===== src/rtl/micro_sequencer_if.sv =====
// rtl/micro_sequencer_if.sv - MIR, memory-handshake and flag bundle between the control store/datapath and the micro-sequencer
interface micro_sequencer_if #(
    parameter int DATAWIDTH_JUMPADDRESS = 11,
    parameter int DATAWIDTH_CONDITION   = 3,
    parameter int DATAWIDTH_IR          = 32
);
    logic [DATAWIDTH_CONDITION-1:0]   MICRO_SEQUENCER_Condition_InBus;
    logic [DATAWIDTH_JUMPADDRESS-1:0] MICRO_SEQUENCER_JumpAddress_InBus;
    logic                             MICRO_SEQUENCER_RD_In;
    logic                             MICRO_SEQUENCER_WR_In;
    logic                             MICRO_SEQUENCER_MemReady_In;
    logic [DATAWIDTH_IR-1:0]          MICRO_SEQUENCER_IR_InBus;
    logic [3:0]                       MICRO_SEQUENCER_ALUFlags_InBus;
    logic                             MICRO_SEQUENCER_FlagLoad_In;
    logic [DATAWIDTH_JUMPADDRESS-1:0] MICRO_SEQUENCER_CSAddress_OutBus;
    logic [3:0]                       MICRO_SEQUENCER_PSRFlags_OutBus;
    logic                             MICRO_SEQUENCER_Stall_Out;

    // Control store / datapath side.
    modport master (
        output MICRO_SEQUENCER_Condition_InBus,
        output MICRO_SEQUENCER_JumpAddress_InBus,
        output MICRO_SEQUENCER_RD_In,
        output MICRO_SEQUENCER_WR_In,
        output MICRO_SEQUENCER_MemReady_In,
        output MICRO_SEQUENCER_IR_InBus,
        output MICRO_SEQUENCER_ALUFlags_InBus,
        output MICRO_SEQUENCER_FlagLoad_In,
        input  MICRO_SEQUENCER_CSAddress_OutBus,
        input  MICRO_SEQUENCER_PSRFlags_OutBus,
        input  MICRO_SEQUENCER_Stall_Out
    );

    // Sequencer side.
    modport slave (
        input  MICRO_SEQUENCER_Condition_InBus,
        input  MICRO_SEQUENCER_JumpAddress_InBus,
        input  MICRO_SEQUENCER_RD_In,
        input  MICRO_SEQUENCER_WR_In,
        input  MICRO_SEQUENCER_MemReady_In,
        input  MICRO_SEQUENCER_IR_InBus,
        input  MICRO_SEQUENCER_ALUFlags_InBus,
        input  MICRO_SEQUENCER_FlagLoad_In,
        output MICRO_SEQUENCER_CSAddress_OutBus,
        output MICRO_SEQUENCER_PSRFlags_OutBus,
        output MICRO_SEQUENCER_Stall_Out
    );
endinterface


===== src/rtl/micro_sequencer.sv =====
// rtl/micro_sequencer.sv - Microprogram counter, next-address select, PSR flags and memory stall for the ARC control store
module micro_sequencer #(
    parameter int DATAWIDTH_JUMPADDRESS = 11,
    parameter int DATAWIDTH_CONDITION   = 3,
    parameter int DATAWIDTH_IR          = 32
) (
    input  logic             MICRO_SEQUENCER_CLOCK_50,
    input  logic             MICRO_SEQUENCER_ResetInLow_In,
    micro_sequencer_if.slave bus
);
    localparam logic [DATAWIDTH_JUMPADDRESS-1:0] MPC_ONE = {{(DATAWIDTH_JUMPADDRESS-1){1'b0}}, 1'b1};

    typedef enum logic [2:0] {
        COND_NEXT   = 3'b000,
        COND_N      = 3'b001,
        COND_Z      = 3'b010,
        COND_V      = 3'b011,
        COND_C      = 3'b100,
        COND_IR13   = 3'b101,
        COND_JUMP   = 3'b110,
        COND_DECODE = 3'b111
    } cond_e;

    logic [DATAWIDTH_JUMPADDRESS-1:0] mpc_q, mpc_d;
    logic [3:0]                       psr_q, psr_d;

    logic                             stall;
    logic [DATAWIDTH_JUMPADDRESS-1:0] mpc_inc;
    logic [DATAWIDTH_JUMPADDRESS-1:0] decode_addr;
    logic                             take_jump;
    logic                             flag_n, flag_z, flag_v, flag_c;
    cond_e                            cond;

    assign flag_n = psr_q[3];
    assign flag_z = psr_q[2];
    assign flag_v = psr_q[1];
    assign flag_c = psr_q[0];

    assign cond = cond_e'(bus.MICRO_SEQUENCER_Condition_InBus);

    // Outstanding RD/WR freezes the whole block until memory acknowledges.
    assign stall = (bus.MICRO_SEQUENCER_RD_In | bus.MICRO_SEQUENCER_WR_In)
                 & ~bus.MICRO_SEQUENCER_MemReady_In;

    assign mpc_inc = mpc_q + MPC_ONE;

    // op/op3 map straight into a 4-word-aligned slot in the upper half of the store.
    assign decode_addr = {1'b1,
                          bus.MICRO_SEQUENCER_IR_InBus[31:30],
                          bus.MICRO_SEQUENCER_IR_InBus[24:19],
                          2'b00};

    // Branches test the registered PSR, so a CC-setting op cannot branch on its own result.
    always_comb begin
        take_jump = 1'b0;
        case (cond)
            COND_N:    take_jump = flag_n;
            COND_Z:    take_jump = flag_z;
            COND_V:    take_jump = flag_v;
            COND_C:    take_jump = flag_c;
            COND_IR13: take_jump = bus.MICRO_SEQUENCER_IR_InBus[13];
            COND_JUMP: take_jump = 1'b1;
            default:   take_jump = 1'b0;
        endcase
    end

    always_comb begin
        mpc_d = mpc_q;
        psr_d = psr_q;
        if (!stall) begin
            if (cond == COND_DECODE) begin
                mpc_d = decode_addr;
            end else if (take_jump) begin
                mpc_d = bus.MICRO_SEQUENCER_JumpAddress_InBus;
            end else begin
                mpc_d = mpc_inc;
            end
            if (bus.MICRO_SEQUENCER_FlagLoad_In) begin
                psr_d = bus.MICRO_SEQUENCER_ALUFlags_InBus;
            end
        end
    end

    always_ff @(posedge MICRO_SEQUENCER_CLOCK_50 or negedge MICRO_SEQUENCER_ResetInLow_In) begin
        if (!MICRO_SEQUENCER_ResetInLow_In) begin
            mpc_q <= '0;
            psr_q <= 4'b0000;
        end else begin
            mpc_q <= mpc_d;
            psr_q <= psr_d;
        end
    end

    assign bus.MICRO_SEQUENCER_CSAddress_OutBus = mpc_q;
    assign bus.MICRO_SEQUENCER_PSRFlags_OutBus  = psr_q;
    assign bus.MICRO_SEQUENCER_Stall_Out        = stall;

endmodule

===== src/flat_wrapper.sv =====
// flat-port wrapper written by rule: the top's interface ports become plain ports
module micro_sequencer_flat 
#(
    parameter int DATAWIDTH_JUMPADDRESS = 11,
    parameter int DATAWIDTH_CONDITION   = 3,
    parameter int DATAWIDTH_IR          = 32
)
  (MICRO_SEQUENCER_CLOCK_50, MICRO_SEQUENCER_ResetInLow_In, bus_MICRO_SEQUENCER_Condition_InBus, bus_MICRO_SEQUENCER_JumpAddress_InBus, bus_MICRO_SEQUENCER_RD_In, bus_MICRO_SEQUENCER_WR_In, bus_MICRO_SEQUENCER_MemReady_In, bus_MICRO_SEQUENCER_IR_InBus, bus_MICRO_SEQUENCER_ALUFlags_InBus, bus_MICRO_SEQUENCER_FlagLoad_In, bus_MICRO_SEQUENCER_CSAddress_OutBus, bus_MICRO_SEQUENCER_PSRFlags_OutBus, bus_MICRO_SEQUENCER_Stall_Out);
  micro_sequencer_if #(.DATAWIDTH_JUMPADDRESS(DATAWIDTH_JUMPADDRESS), .DATAWIDTH_CONDITION(DATAWIDTH_CONDITION), .DATAWIDTH_IR(DATAWIDTH_IR)) bus_i ();
  input  logic MICRO_SEQUENCER_CLOCK_50;
  input  logic MICRO_SEQUENCER_ResetInLow_In;
  input wire logic [$bits(bus_i.MICRO_SEQUENCER_Condition_InBus)-1:0] bus_MICRO_SEQUENCER_Condition_InBus;
  input wire logic [$bits(bus_i.MICRO_SEQUENCER_JumpAddress_InBus)-1:0] bus_MICRO_SEQUENCER_JumpAddress_InBus;
  input wire logic [$bits(bus_i.MICRO_SEQUENCER_RD_In)-1:0] bus_MICRO_SEQUENCER_RD_In;
  input wire logic [$bits(bus_i.MICRO_SEQUENCER_WR_In)-1:0] bus_MICRO_SEQUENCER_WR_In;
  input wire logic [$bits(bus_i.MICRO_SEQUENCER_MemReady_In)-1:0] bus_MICRO_SEQUENCER_MemReady_In;
  input wire logic [$bits(bus_i.MICRO_SEQUENCER_IR_InBus)-1:0] bus_MICRO_SEQUENCER_IR_InBus;
  input wire logic [$bits(bus_i.MICRO_SEQUENCER_ALUFlags_InBus)-1:0] bus_MICRO_SEQUENCER_ALUFlags_InBus;
  input wire logic [$bits(bus_i.MICRO_SEQUENCER_FlagLoad_In)-1:0] bus_MICRO_SEQUENCER_FlagLoad_In;
  output wire logic [$bits(bus_i.MICRO_SEQUENCER_CSAddress_OutBus)-1:0] bus_MICRO_SEQUENCER_CSAddress_OutBus;
  output wire logic [$bits(bus_i.MICRO_SEQUENCER_PSRFlags_OutBus)-1:0] bus_MICRO_SEQUENCER_PSRFlags_OutBus;
  output wire logic [$bits(bus_i.MICRO_SEQUENCER_Stall_Out)-1:0] bus_MICRO_SEQUENCER_Stall_Out;
  assign bus_i.MICRO_SEQUENCER_Condition_InBus = bus_MICRO_SEQUENCER_Condition_InBus;
  assign bus_i.MICRO_SEQUENCER_JumpAddress_InBus = bus_MICRO_SEQUENCER_JumpAddress_InBus;
  assign bus_i.MICRO_SEQUENCER_RD_In = bus_MICRO_SEQUENCER_RD_In;
  assign bus_i.MICRO_SEQUENCER_WR_In = bus_MICRO_SEQUENCER_WR_In;
  assign bus_i.MICRO_SEQUENCER_MemReady_In = bus_MICRO_SEQUENCER_MemReady_In;
  assign bus_i.MICRO_SEQUENCER_IR_InBus = bus_MICRO_SEQUENCER_IR_InBus;
  assign bus_i.MICRO_SEQUENCER_ALUFlags_InBus = bus_MICRO_SEQUENCER_ALUFlags_InBus;
  assign bus_i.MICRO_SEQUENCER_FlagLoad_In = bus_MICRO_SEQUENCER_FlagLoad_In;
  assign bus_MICRO_SEQUENCER_CSAddress_OutBus = bus_i.MICRO_SEQUENCER_CSAddress_OutBus;
  assign bus_MICRO_SEQUENCER_PSRFlags_OutBus = bus_i.MICRO_SEQUENCER_PSRFlags_OutBus;
  assign bus_MICRO_SEQUENCER_Stall_Out = bus_i.MICRO_SEQUENCER_Stall_Out;
  micro_sequencer #(.DATAWIDTH_JUMPADDRESS(DATAWIDTH_JUMPADDRESS), .DATAWIDTH_CONDITION(DATAWIDTH_CONDITION), .DATAWIDTH_IR(DATAWIDTH_IR)) u_core (.MICRO_SEQUENCER_CLOCK_50(MICRO_SEQUENCER_CLOCK_50), .MICRO_SEQUENCER_ResetInLow_In(MICRO_SEQUENCER_ResetInLow_In), .bus(bus_i));
endmodule

===== config.mk =====
export PLATFORM = asap7
export DESIGN_NAME = micro_sequencer_flat
export DESIGN_NICKNAME = d
export VERILOG_FILES = /design/src/rtl/micro_sequencer_if.sv /design/src/rtl/micro_sequencer.sv /design/src/flat_wrapper.sv
export SDC_FILE = /design/constraint.sdc
export NUM_CORES = 1
export LEC_CHECK = 0
export BUFFER_PORTS_ARGS = -buffer_cell BUFx2_ASAP7_75t_R
export CELL_PAD_IN_SITES_DETAIL_PLACEMENT = 0
export CELL_PAD_IN_SITES_GLOBAL_PLACEMENT = 1
export CORE_MARGIN = 1
export CORE_UTILIZATION = 29
export CORNER = BC
export DETAILED_ROUTE_END_ITERATION = 6
export GPL_TIMING_DRIVEN = 1
export PLACE_DENSITY_LB_ADDON = 0.1
export SYNTH_ARGS = -nofsm -noshare
export SYNTH_HDL_FRONTEND = slang
export SYNTH_SLANG_ARGS = --single-unit

===== constraint.sdc =====
# times in ps, capacitances in fF
create_clock -name MICRO_SEQUENCER_CLOCK_50 -period 195 [get_ports MICRO_SEQUENCER_CLOCK_50]
set_input_delay 58.5 -clock MICRO_SEQUENCER_CLOCK_50 [delete_from_list [all_inputs] [get_ports MICRO_SEQUENCER_CLOCK_50]]
set_output_delay 58.5 -clock MICRO_SEQUENCER_CLOCK_50 [all_outputs]
set_load 2 [all_outputs]

===== asap7_excerpts/config.mk =====
# Excerpt of asap7/config.mk
# A value set with ?= is a default, which the design's own settings replace.
export DONT_USE_CELLS          = *x1p*_ASAP7* *xp*_ASAP7*
export DONT_USE_CELLS          += SDF* ICG*
export IO_PLACER_H             ?= M4
export IO_PLACER_V             ?= M5
export PLACE_DENSITY ?= 0.60
export MIN_ROUTING_LAYER       ?= M2
export MIN_CLK_ROUTING_LAYER   ?= M4
export MAX_ROUTING_LAYER       ?= M7

===== asap7_excerpts/tech.lef =====
# Excerpt of asap7/lef/asap7_tech_1x_201209.lef
LAYER M1
  TYPE ROUTING ;
  DIRECTION VERTICAL ;
  PITCH 0.036 ;
  WIDTH 0.018 ;
END M1
LAYER M2
  TYPE ROUTING ;
  DIRECTION HORIZONTAL ;
  WIDTH 0.018 ;
  PITCH 0.045 0.036 ;
END M2
LAYER M3
  TYPE ROUTING ;
  DIRECTION VERTICAL ;
  PITCH 0.036 ;
  WIDTH 0.018 ;
END M3
LAYER M4
  TYPE ROUTING ;
  DIRECTION HORIZONTAL ;
  PITCH 0.048 ;
  WIDTH 0.024 ;
END M4
LAYER M5
  TYPE ROUTING ;
  DIRECTION VERTICAL ;
  PITCH 0.048 ;
  WIDTH 0.024 ;
END M5
LAYER M6
  TYPE ROUTING ;
  DIRECTION HORIZONTAL ;
  PITCH 0.064 ;
  WIDTH 0.032 ;
END M6
LAYER M7
  TYPE ROUTING ;
  DIRECTION VERTICAL ;
  PITCH 0.064 ;
  WIDTH 0.032 ;
  TYPE ROUTING ;
  DIRECTION VERTICAL ;
END M7
# Excerpt of asap7/lef/asap7sc7p5t_28_R_1x_220121a.lef
SITE asap7sc7p5t
  CLASS CORE ;
  SIZE 0.054 BY 0.270 ;
END asap7sc7p5t

===== asap7_excerpts/setRC.tcl =====
# Excerpt of asap7/setRC.tcl
# kohm/um and fF/um, for estimates until the routed wires are extracted.
set_layer_rc -layer M2 -resistance 4.62311E-02 -capacitance 1.84542E-01
set_layer_rc -layer M3 -resistance 3.63251E-02 -capacitance 1.53955E-01
set_layer_rc -layer M4 -resistance 2.03083E-02 -capacitance 1.89434E-01
set_layer_rc -layer M5 -resistance 1.93005E-02 -capacitance 1.71593E-01
set_layer_rc -layer M6 -resistance 1.18619E-02 -capacitance 1.76146E-01
set_layer_rc -layer M7 -resistance 1.25311E-02 -capacitance 1.47030E-01
set_wire_rc -signal -resistance 3.23151E-02 -capacitance 1.73323E-01
set_wire_rc -clock -resistance 5.13971E-02 -capacitance 1.44549E-01

===== asap7_excerpts/cells.lib =====
/* An excerpt, not the whole library; the values are those that the flow read. Cells: for some kinds
   of gate, the type with the most total area after synthesis. Some cells of the worst setup path
   after synthesis are included. Some of that path's arcs have their delay table, with only the
   index points near the path's slews and loads. Where several tables fit an arc's edges, the
   slowest sets its delay; tables that set no delay on this path are left out. Further tables are
   examples, with their first few index points only. Units and nominal conditions, the same in each
   file, are given once. Other cells, attributes and tables are omitted. */
/* asap7/lib/NLDM/asap7sc7p5t_AO_RVT_FF_nldm_211120.lib.gz */
library (asap7sc7p5t_AO_RVT_FF_nldm_211120) {
  delay_model : table_lookup;
  capacitive_load_unit (1,ff);
  leakage_power_unit : "1pW";
  time_unit : "1ps";
  voltage_unit : "1V";
  nom_temperature : 0;
  nom_voltage : 0.77;
  operating_conditions (PVT_0P77V_0C) {
    process : 1;
    temperature : 0;
    voltage : 0.77;
  }
  lu_table_template (delay_template_7x7_x1) {
    variable_1 : input_net_transition;
    variable_2 : total_output_net_capacitance;
  }
  cell (AO22x1_ASAP7_75t_R) {
    area : 0.13122;
    leakage_power () {
      value : 71.8776;
    }
    pin (Y) {
      direction : output;
      function : "(A1 * A2) + (B1 * B2)";
      max_capacitance : 46.08;
    }
    pin (A1) {
      direction : input;
      capacitance : 0.415121;
    }
    pin (A2) {
      direction : input;
      capacitance : 0.451093;
    }
    pin (B1) {
      direction : input;
      capacitance : 0.439486;
    }
    pin (B2) {
      direction : input;
      capacitance : 0.466129;
    }
  }
  cell (AO32x1_ASAP7_75t_R) {
    area : 0.11664;
    pin (Y) {
      direction : output;
      function : "(A1 * A2 * A3) + (B1 * B2)";
      max_capacitance : 46.08;
      timing () {
        related_pin : "A2";
        timing_sense : positive_unate;
        timing_type : combinational;
        when : "(A1 * A3 * B1 * !B2)";
        cell_fall (delay_template_7x7_x1) {
          index_1 ("5, 10, 20");
          index_2 ("0.72, 1.44");
          values ( \
            "20.2424, 22.6815", \
            "21.3967, 23.839", \
            "23.6934, 26.1286" \
          );
        }
      }
    }
    pin (A1) {
      direction : input;
      capacitance : 0.555933;
    }
    pin (A2) {
      direction : input;
      capacitance : 0.469737;
    }
    pin (A3) {
      direction : input;
      capacitance : 0.517448;
    }
    pin (B1) {
      direction : input;
      capacitance : 0.485909;
    }
    pin (B2) {
      direction : input;
      capacitance : 0.443089;
    }
  }
}
/* asap7/lib/NLDM/asap7sc7p5t_INVBUF_RVT_FF_nldm_220122.lib.gz */
library (asap7sc7p5t_INVBUF_RVT_FF_nldm_211120) {
  lu_table_template (delay_template_7x7_x1) {
    variable_1 : input_net_transition;
    variable_2 : total_output_net_capacitance;
  }
  cell (BUFx2_ASAP7_75t_R) {
    area : 0.0729;
    pin (Y) {
      direction : output;
      function : "A";
      max_capacitance : 92.16;
      timing () {
        related_pin : "A";
        timing_sense : positive_unate;
        timing_type : combinational;
        cell_fall (delay_template_7x7_x1) {
          index_1 ("5, 10, 20");
          index_2 ("2.88, 5.76, 11.52");
          values ( \
            "15.6055, 19.421, 26.363", \
            "17.2451, 21.0313, 27.9712", \
            "20.3794, 24.1683, 31.066" \
          );
        }
      }
    }
    pin (A) {
      direction : input;
      capacitance : 0.577042;
    }
  }
  cell (INVx1_ASAP7_75t_R) {
    area : 0.04374;
    pin (Y) {
      direction : output;
      function : "!A";
      max_capacitance : 46.08;
      timing () {
        related_pin : "A";
        timing_sense : negative_unate;
        timing_type : combinational;
        cell_rise (delay_template_7x7_x1) {
          index_1 ("5, 10, 20, 40, 80");
          index_2 ("0.72, 1.44, 2.88");
          values ( \
            "5.14806, 7.10554, 10.9386", \
            "6.61307, 8.77241, 12.5882", \
            "8.68634, 11.5546, 16.0743", \
            "11.5826, 15.3862, 21.4407", \
            "15.5679, 20.7902, 28.861" \
          );
        }
      }
    }
    pin (A) {
      direction : input;
      capacitance : 0.683716;
    }
  }
}
/* asap7/lib/NLDM/asap7sc7p5t_OA_RVT_FF_nldm_211120.lib.gz */
library (asap7sc7p5t_OA_RVT_FF_nldm_211120) {
  lu_table_template (delay_template_7x7_x1) {
    variable_1 : input_net_transition;
    variable_2 : total_output_net_capacitance;
  }
  cell (OAI21x1_ASAP7_75t_R) {
    area : 0.11664;
    pin (Y) {
      direction : output;
      function : "(!A1 * !A2) + (!B)";
      max_capacitance : 46.08;
      timing () {
        related_pin : "B";
        timing_sense : negative_unate;
        timing_type : combinational;
        when : "(!A1 * A2)";
        cell_fall (delay_template_7x7_x1) {
          index_1 ("5, 10");
          index_2 ("2.88, 5.76");
          values ( \
            "10.8912, 16.7177", \
            "12.2977, 18.1639" \
          );
        }
      }
    }
    pin (A1) {
      direction : input;
      capacitance : 1.23921;
    }
    pin (A2) {
      direction : input;
      capacitance : 1.07892;
    }
    pin (B) {
      direction : input;
      capacitance : 1.37889;
    }
  }
}
/* asap7/lib/NLDM/asap7sc7p5t_SIMPLE_RVT_FF_nldm_211120.lib.gz */
library (asap7sc7p5t_SIMPLE_RVT_FF_nldm_250407) {
  lu_table_template (delay_template_7x7) {
    variable_1 : input_net_transition;
    variable_2 : total_output_net_capacitance;
  }
  power_lut_template (power_template_7x7) {
    variable_1 : input_transition_time;
    variable_2 : total_output_net_capacitance;
  }
  cell (AND3x1_ASAP7_75t_R) {
    area : 0.08748;
    cell_leakage_power : 64.4823;
    leakage_power () {
      value : 64.4823;
    }
    pin (Y) {
      direction : output;
      function : "(A * B * C)";
      max_capacitance : 46.08;
      internal_power () {
        related_pin : "C";
        rise_power (power_template_7x7) {
          index_1 ("5, 10");
          index_2 ("0.72, 1.44");
          values ( \
            "0.362125, 0.371959", \
            "0.351447, 0.361175" \
          );
        }
      }
    }
    pin (A) {
      direction : input;
      capacitance : 0.653322;
    }
    pin (B) {
      direction : input;
      capacitance : 0.612447;
    }
    pin (C) {
      direction : input;
      capacitance : 0.645417;
    }
  }
  cell (NOR2x1_ASAP7_75t_R) {
    area : 0.08748;
    pin (Y) {
      direction : output;
      function : "(!A * !B)";
      max_capacitance : 46.08;
      timing () {
        related_pin : "A";
        timing_sense : negative_unate;
        timing_type : combinational;
        cell_fall (delay_template_7x7) {
          index_1 ("20, 40, 80");
          index_2 ("1.44, 2.88");
          values ( \
            "13.0528, 16.8839", \
            "16.8677, 21.8466", \
            "21.9238, 28.4973" \
          );
        }
      }
    }
    pin (A) {
      direction : input;
      capacitance : 1.08944;
    }
    pin (B) {
      direction : input;
      capacitance : 1.10419;
    }
  }
  cell (NOR3x1_ASAP7_75t_R) {
    area : 0.16038;
    pin (Y) {
      direction : output;
      function : "(!A * !B * !C)";
      max_capacitance : 46.08;
      timing () {
        related_pin : "C";
        timing_sense : negative_unate;
        timing_type : combinational;
        cell_rise (delay_template_7x7) {
          index_1 ("5, 10, 20");
          index_2 ("0.72, 1.44");
          values ( \
            "8.70998, 10.6374", \
            "9.84911, 11.7959", \
            "11.361, 13.5106" \
          );
        }
      }
    }
    pin (A) {
      direction : input;
      capacitance : 1.43523;
    }
    pin (B) {
      direction : input;
      capacitance : 1.39649;
    }
    pin (C) {
      direction : input;
      capacitance : 1.3572;
    }
  }
}
/* asap7/lib/NLDM/asap7sc7p5t_SEQ_RVT_FF_nldm_220123.lib */
library (asap7sc7p5t_SEQ_RVT_FF_nldm_220123) {
  power_lut_template (passive_power_template_7x1) {
    variable_1 : input_transition_time;
  }
  cell (DFFASRHQNx1_ASAP7_75t_R) {
    area : 0.37908;
    leakage_power () {
      value : 190.671;
    }
    pin (QN) {
      direction : output;
      function : "IQN";
      max_capacitance : 46.08;
    }
    pin (CLK) {
      direction : input;
      capacitance : 0.503152;
      internal_power () {
        when : "(!D * !RESETN * !SETN * !QN)";
        rise_power (passive_power_template_7x1) {
          index_1 ("5, 10");
          values ( \
            "0.3345, 0.32966" \
          );
        }
      }
    }
    pin (D) {
      direction : input;
      capacitance : 0.623429;
    }
    pin (RESETN) {
      direction : input;
      capacitance : 0.802909;
    }
    pin (SETN) {
      direction : input;
      capacitance : 1.16446;
    }
    ff (IQN,IQNN) {
      clear : "!SETN";
      clocked_on : "CLK";
      next_state : "!D";
      preset : "!RESETN";
    }
  }
}

* Use of the excerpt's cells after synthesis *
instances and area
  cell                           count  total area (um^2)
  DFFASRHQNx1                    15     5.686
  AND3x1                         16     1.400
  AO22x1                         8      1.050
  INVx1                          24     1.050
  OAI21x1                        4      0.467
  AO32x1                         2      0.233
  BUFx2                          3      0.219
  NOR3x1                         1      0.160
  NOR2x1                         1      0.087
  types not in the excerpt (17)  48     5.001
  all cells                      122    15.353

* Worst setup path after synthesis, arc by arc *
Ideal clock, no wire load.

start of the path
  kind = in2reg
  arrival at the input port = 58.5 ps

arcs
  cell     timing arc  transitions  input slew (ps)  fanout  load (fF)  arc delay (ps)
  INVx1    A->Y        fall->rise   0.0              1       1.38       5.3
  OAI21x1  B->Y        rise->fall   9.0              8       5.43       17.2
  INVx1    A->Y        fall->rise   28.4             4       2.56       17.2
  NOR2x1   A->Y        rise->fall   21.8             4       2.22       15.5
  BUFx2    A->Y        fall->fall   18.1             10      6.76       24.8
  AO32x1   A2->Y       fall->fall   19.8             1       1.36       25.8
  NOR3x1   C->Y        fall->rise   12.1             1       0.62       9.9

end of the path
  arrival time = 174.2 ps
  data required time = 180.0 ps
  setup slack = 5.8 ps

==> out/results.ini <==
[place]
placed_area_um2=21.84
dp_hpwl_um=317
globalplace.congestion=0.5379
dp_cells=244
io_buffers=48
pre_cts_ws_ps=-3.605

[global_routing]
gr-usage-m4_pct=2.550
grt_pass1_wl_um=656
use_m3_pct=11.58
busiest_layer=M2
grt_use_m2_pct=12.08
gr-usage-all-layers_pct=5.899
grt_max_degree=16
overflow=0
grt_pass1_vias=1486

[clock_network]
numCtsBuffers=3
clock_sinks=15
post-cts-setup-buffers=0
cts-resized-gates=0
holdBufCountCts=0
path_clk_slew_ps=22
cts_root_buf=BUFx2
insertion_delay_ps=33
cts_tree=done
htree_levels=1
clockBufferDepth=2

[route]
ant_nets=0
drc=0
via_per_inst=5.863
routedWlPerCell_um=1.585
dr.pass1.iters=2
drtIter0Drc=24
vias=1454
wirelength_um=393

[cells_and_area]
nets=253
n_antenna_cell=0
postLayoutCellArea_um2=22.29
finalNonFillerCells=248
drive_gt1_share_pct=37.76
syn_to_final_growth_pct=45.20

[timing]
fin_hold_ws_ps=28.14
finalHoldViolCount=0
worst_slack_ps=9.559
clock.fmax_mhz=5393
slew_viol_final=0
fin_worst_skew_ps=2.498
maxSlewHeadroom_pct=82.01
fin_crit_sh_pct=95.10
rsz0062_at_grt=false
worstMarginPinSlew_ps=57.57
setup_viol=0
fin_crit_ps=185.4

[job]
maxCapViolCount=0

[logic_synthesis]
yosysTopAreaCell=DFFASRHQNx1
synth_top_area_share_pct=37.04
syn_inst=122
yosys_warnings=1
ys_types=26
yosysMostFrequentCell=INVx1
async_flop_share_pct=100.0
synth.top_cells.by_area=DFFASRHQNx1 37%, AND3x1 9.1%, AO22x1 6.8%
synth_commonest_cells=24 x INVx1, 16 x AND3x1, 15 x DFFASRHQNx1
ys_ff_latch=15
synth_top_flop_cell=DFFASRHQNx1
postSynthAreaPerCell_um2=0.1258
synth_seq_area_share_pct=37.04
synth_area_um2=15.35

[die]
pin_count=72
fp.dieW_um=9.276
core-area_um2=50.80
die_y_um=9.276
rows=26
start_util_pct=30.22
die_area_um2=86.04

[pwr]
cellLeakagePower_nw=11.25
irDropWorstVdd_mv=3.255
p_per_area_nw_per_um2=19830

[run_status]
status=completed

[setup_path]
critPathRequiredTime_ps=137
cp-start-kind=register
path_class=register to primary output
critical_path_arrival_ps=127
end_kind=primary output
path_max_fanout=4

[worst_hold_path]
hold_class=input pin to asynchronous set/reset pin

==> layer usage <==
metal / wire length, um / vias up
M1: - / 564
M2: 142 / 763
M3: 189 / 99
M4: 37 / 28
M5: 24 / 0
M6: 0 / 0
M7: 0 / -
==> area by class of cell <==
class	instances	area, um2
multi-input cells	78	8.267
well taps	52	1.516
fillers	308	28.50
tie cells	15	0.6561
clock buffers	4	0.4520
inverters	24	1.050
repair buffers	60	4.666
flip-flops and latches	15	5.686
==> sequential cells by signal, summed over array words and instances, names as in the netlist <==
register and cells:
u_core.bus.MICRO_SEQUENCER_PSRFlags_OutBus 4, u_core.bus.MICRO_SEQUENCER_CSAddress_OutBus 11
==> through the flow <==
step | power (W) | setup TNS [ps] | utilization (%)
after floorplan | 0.0002738 | 0 | -
after global placement | 0.0003482 | -11.10 | 43.00
after detailed placement | 0.0003492 | -20.11 | 43.00
after CTS | 0.0004466 | 0 | 43.89
after global routing | 0.0004594 | 0 | 43.89
final | 0.0004422 | 0 | 43.89
==> worst max-delay path, cell delays in order, from the launching register on <==
cell and delay [ps]:
DFFASRHQNx1 45, BUFx3 18, INVx1 12, BUFx2 18
==> report_power, final <==
part / internal, W / switching, W
combinational: 0.000103 / 0.0000953
clock: 0.0000553 / 0.0000418
sequential: 0.000128 / 0.0000195
total: 0.000286 / 0.000157
==> cell families (layout without fill, tap and decap cells) <==
family | count (synthesis) | after routing | synth area share [%]
flip-flops | 15 | 15 | 37.04
XOR/XNOR | 2 | 2 | 2.184
other | 1 | 15 | 0.2849
buffers and inverters | 28 | 88 | 8.832
AND/OR/NAND/NOR | 49 | 49 | 29.63
AO/OA/AOI/OAI | 27 | 27 | 22.03
==> cells in the final DEF (no fill, tap or decap), drive strengths merged <==
master	synthesis	final
OA21	1	1
AO22	8	8
AND4	9	9
AND3	16	16
OA31	1	1
AOI21	1	1
BUF	4	64
TIEHI	1	15
AO32	2	2
DFFASRHQN	15	15
NOR3	1	1
AO211	1	1
NOR2	1	1
XNOR2	2	2
INV	24	24
OAI21	4	4
OR2	3	3
NAND2	4	4
OR3	10	10
AOI22	2	2
AND2	3	3
AO221	1	1
AO21	6	6
OR5	2	2
==> path summary, 6_finish.rpt <==
| kind | startpoint | endpoint | slack, ps | depth (start not counted) |
|---|---|---|---|---|
| setup / recovery | u_core.bus.MICRO_SEQUENCER_CSAddress_OutBus[0]$_DFFE_PN0N_ | bus_MICRO_SEQUENCER_CSAddress_OutBus[0] | 10 | 3 |
| hold / removal | MICRO_SEQUENCER_ResetInLow_In | u_core.bus.MICRO_SEQUENCER_CSAddress_OutBus[9]$_DFFE_PN0N_ | 28 | 1 |
| setup reg to reg | u_core.bus.MICRO_SEQUENCER_CSAddress_OutBus[2]$_DFFE_PN0N_ | u_core.bus.MICRO_SEQUENCER_CSAddress_OutBus[10]$_DFFE_PN0N_ | 13 | 5 |
| hold reg to reg | u_core.bus.MICRO_SEQUENCER_PSRFlags_OutBus[2]$_DFFE_PN0P_ | u_core.bus.MICRO_SEQUENCER_PSRFlags_OutBus[2]$_DFFE_PN0P_ | 53 | 2 |
| max in group asynchronous | MICRO_SEQUENCER_ResetInLow_In | u_core.bus.MICRO_SEQUENCER_CSAddress_OutBus[1]$_DFFE_PN0N_ | 156 | 1 |
| min in group MICRO_SEQUENCER_CLOCK_50 | bus_MICRO_SEQUENCER_ALUFlags_InBus[3] | u_core.bus.MICRO_SEQUENCER_PSRFlags_OutBus[3]$_DFFE_PN0P_ | 44 | 3 |
Note: power is estimated with default switching activity, not from simulation.
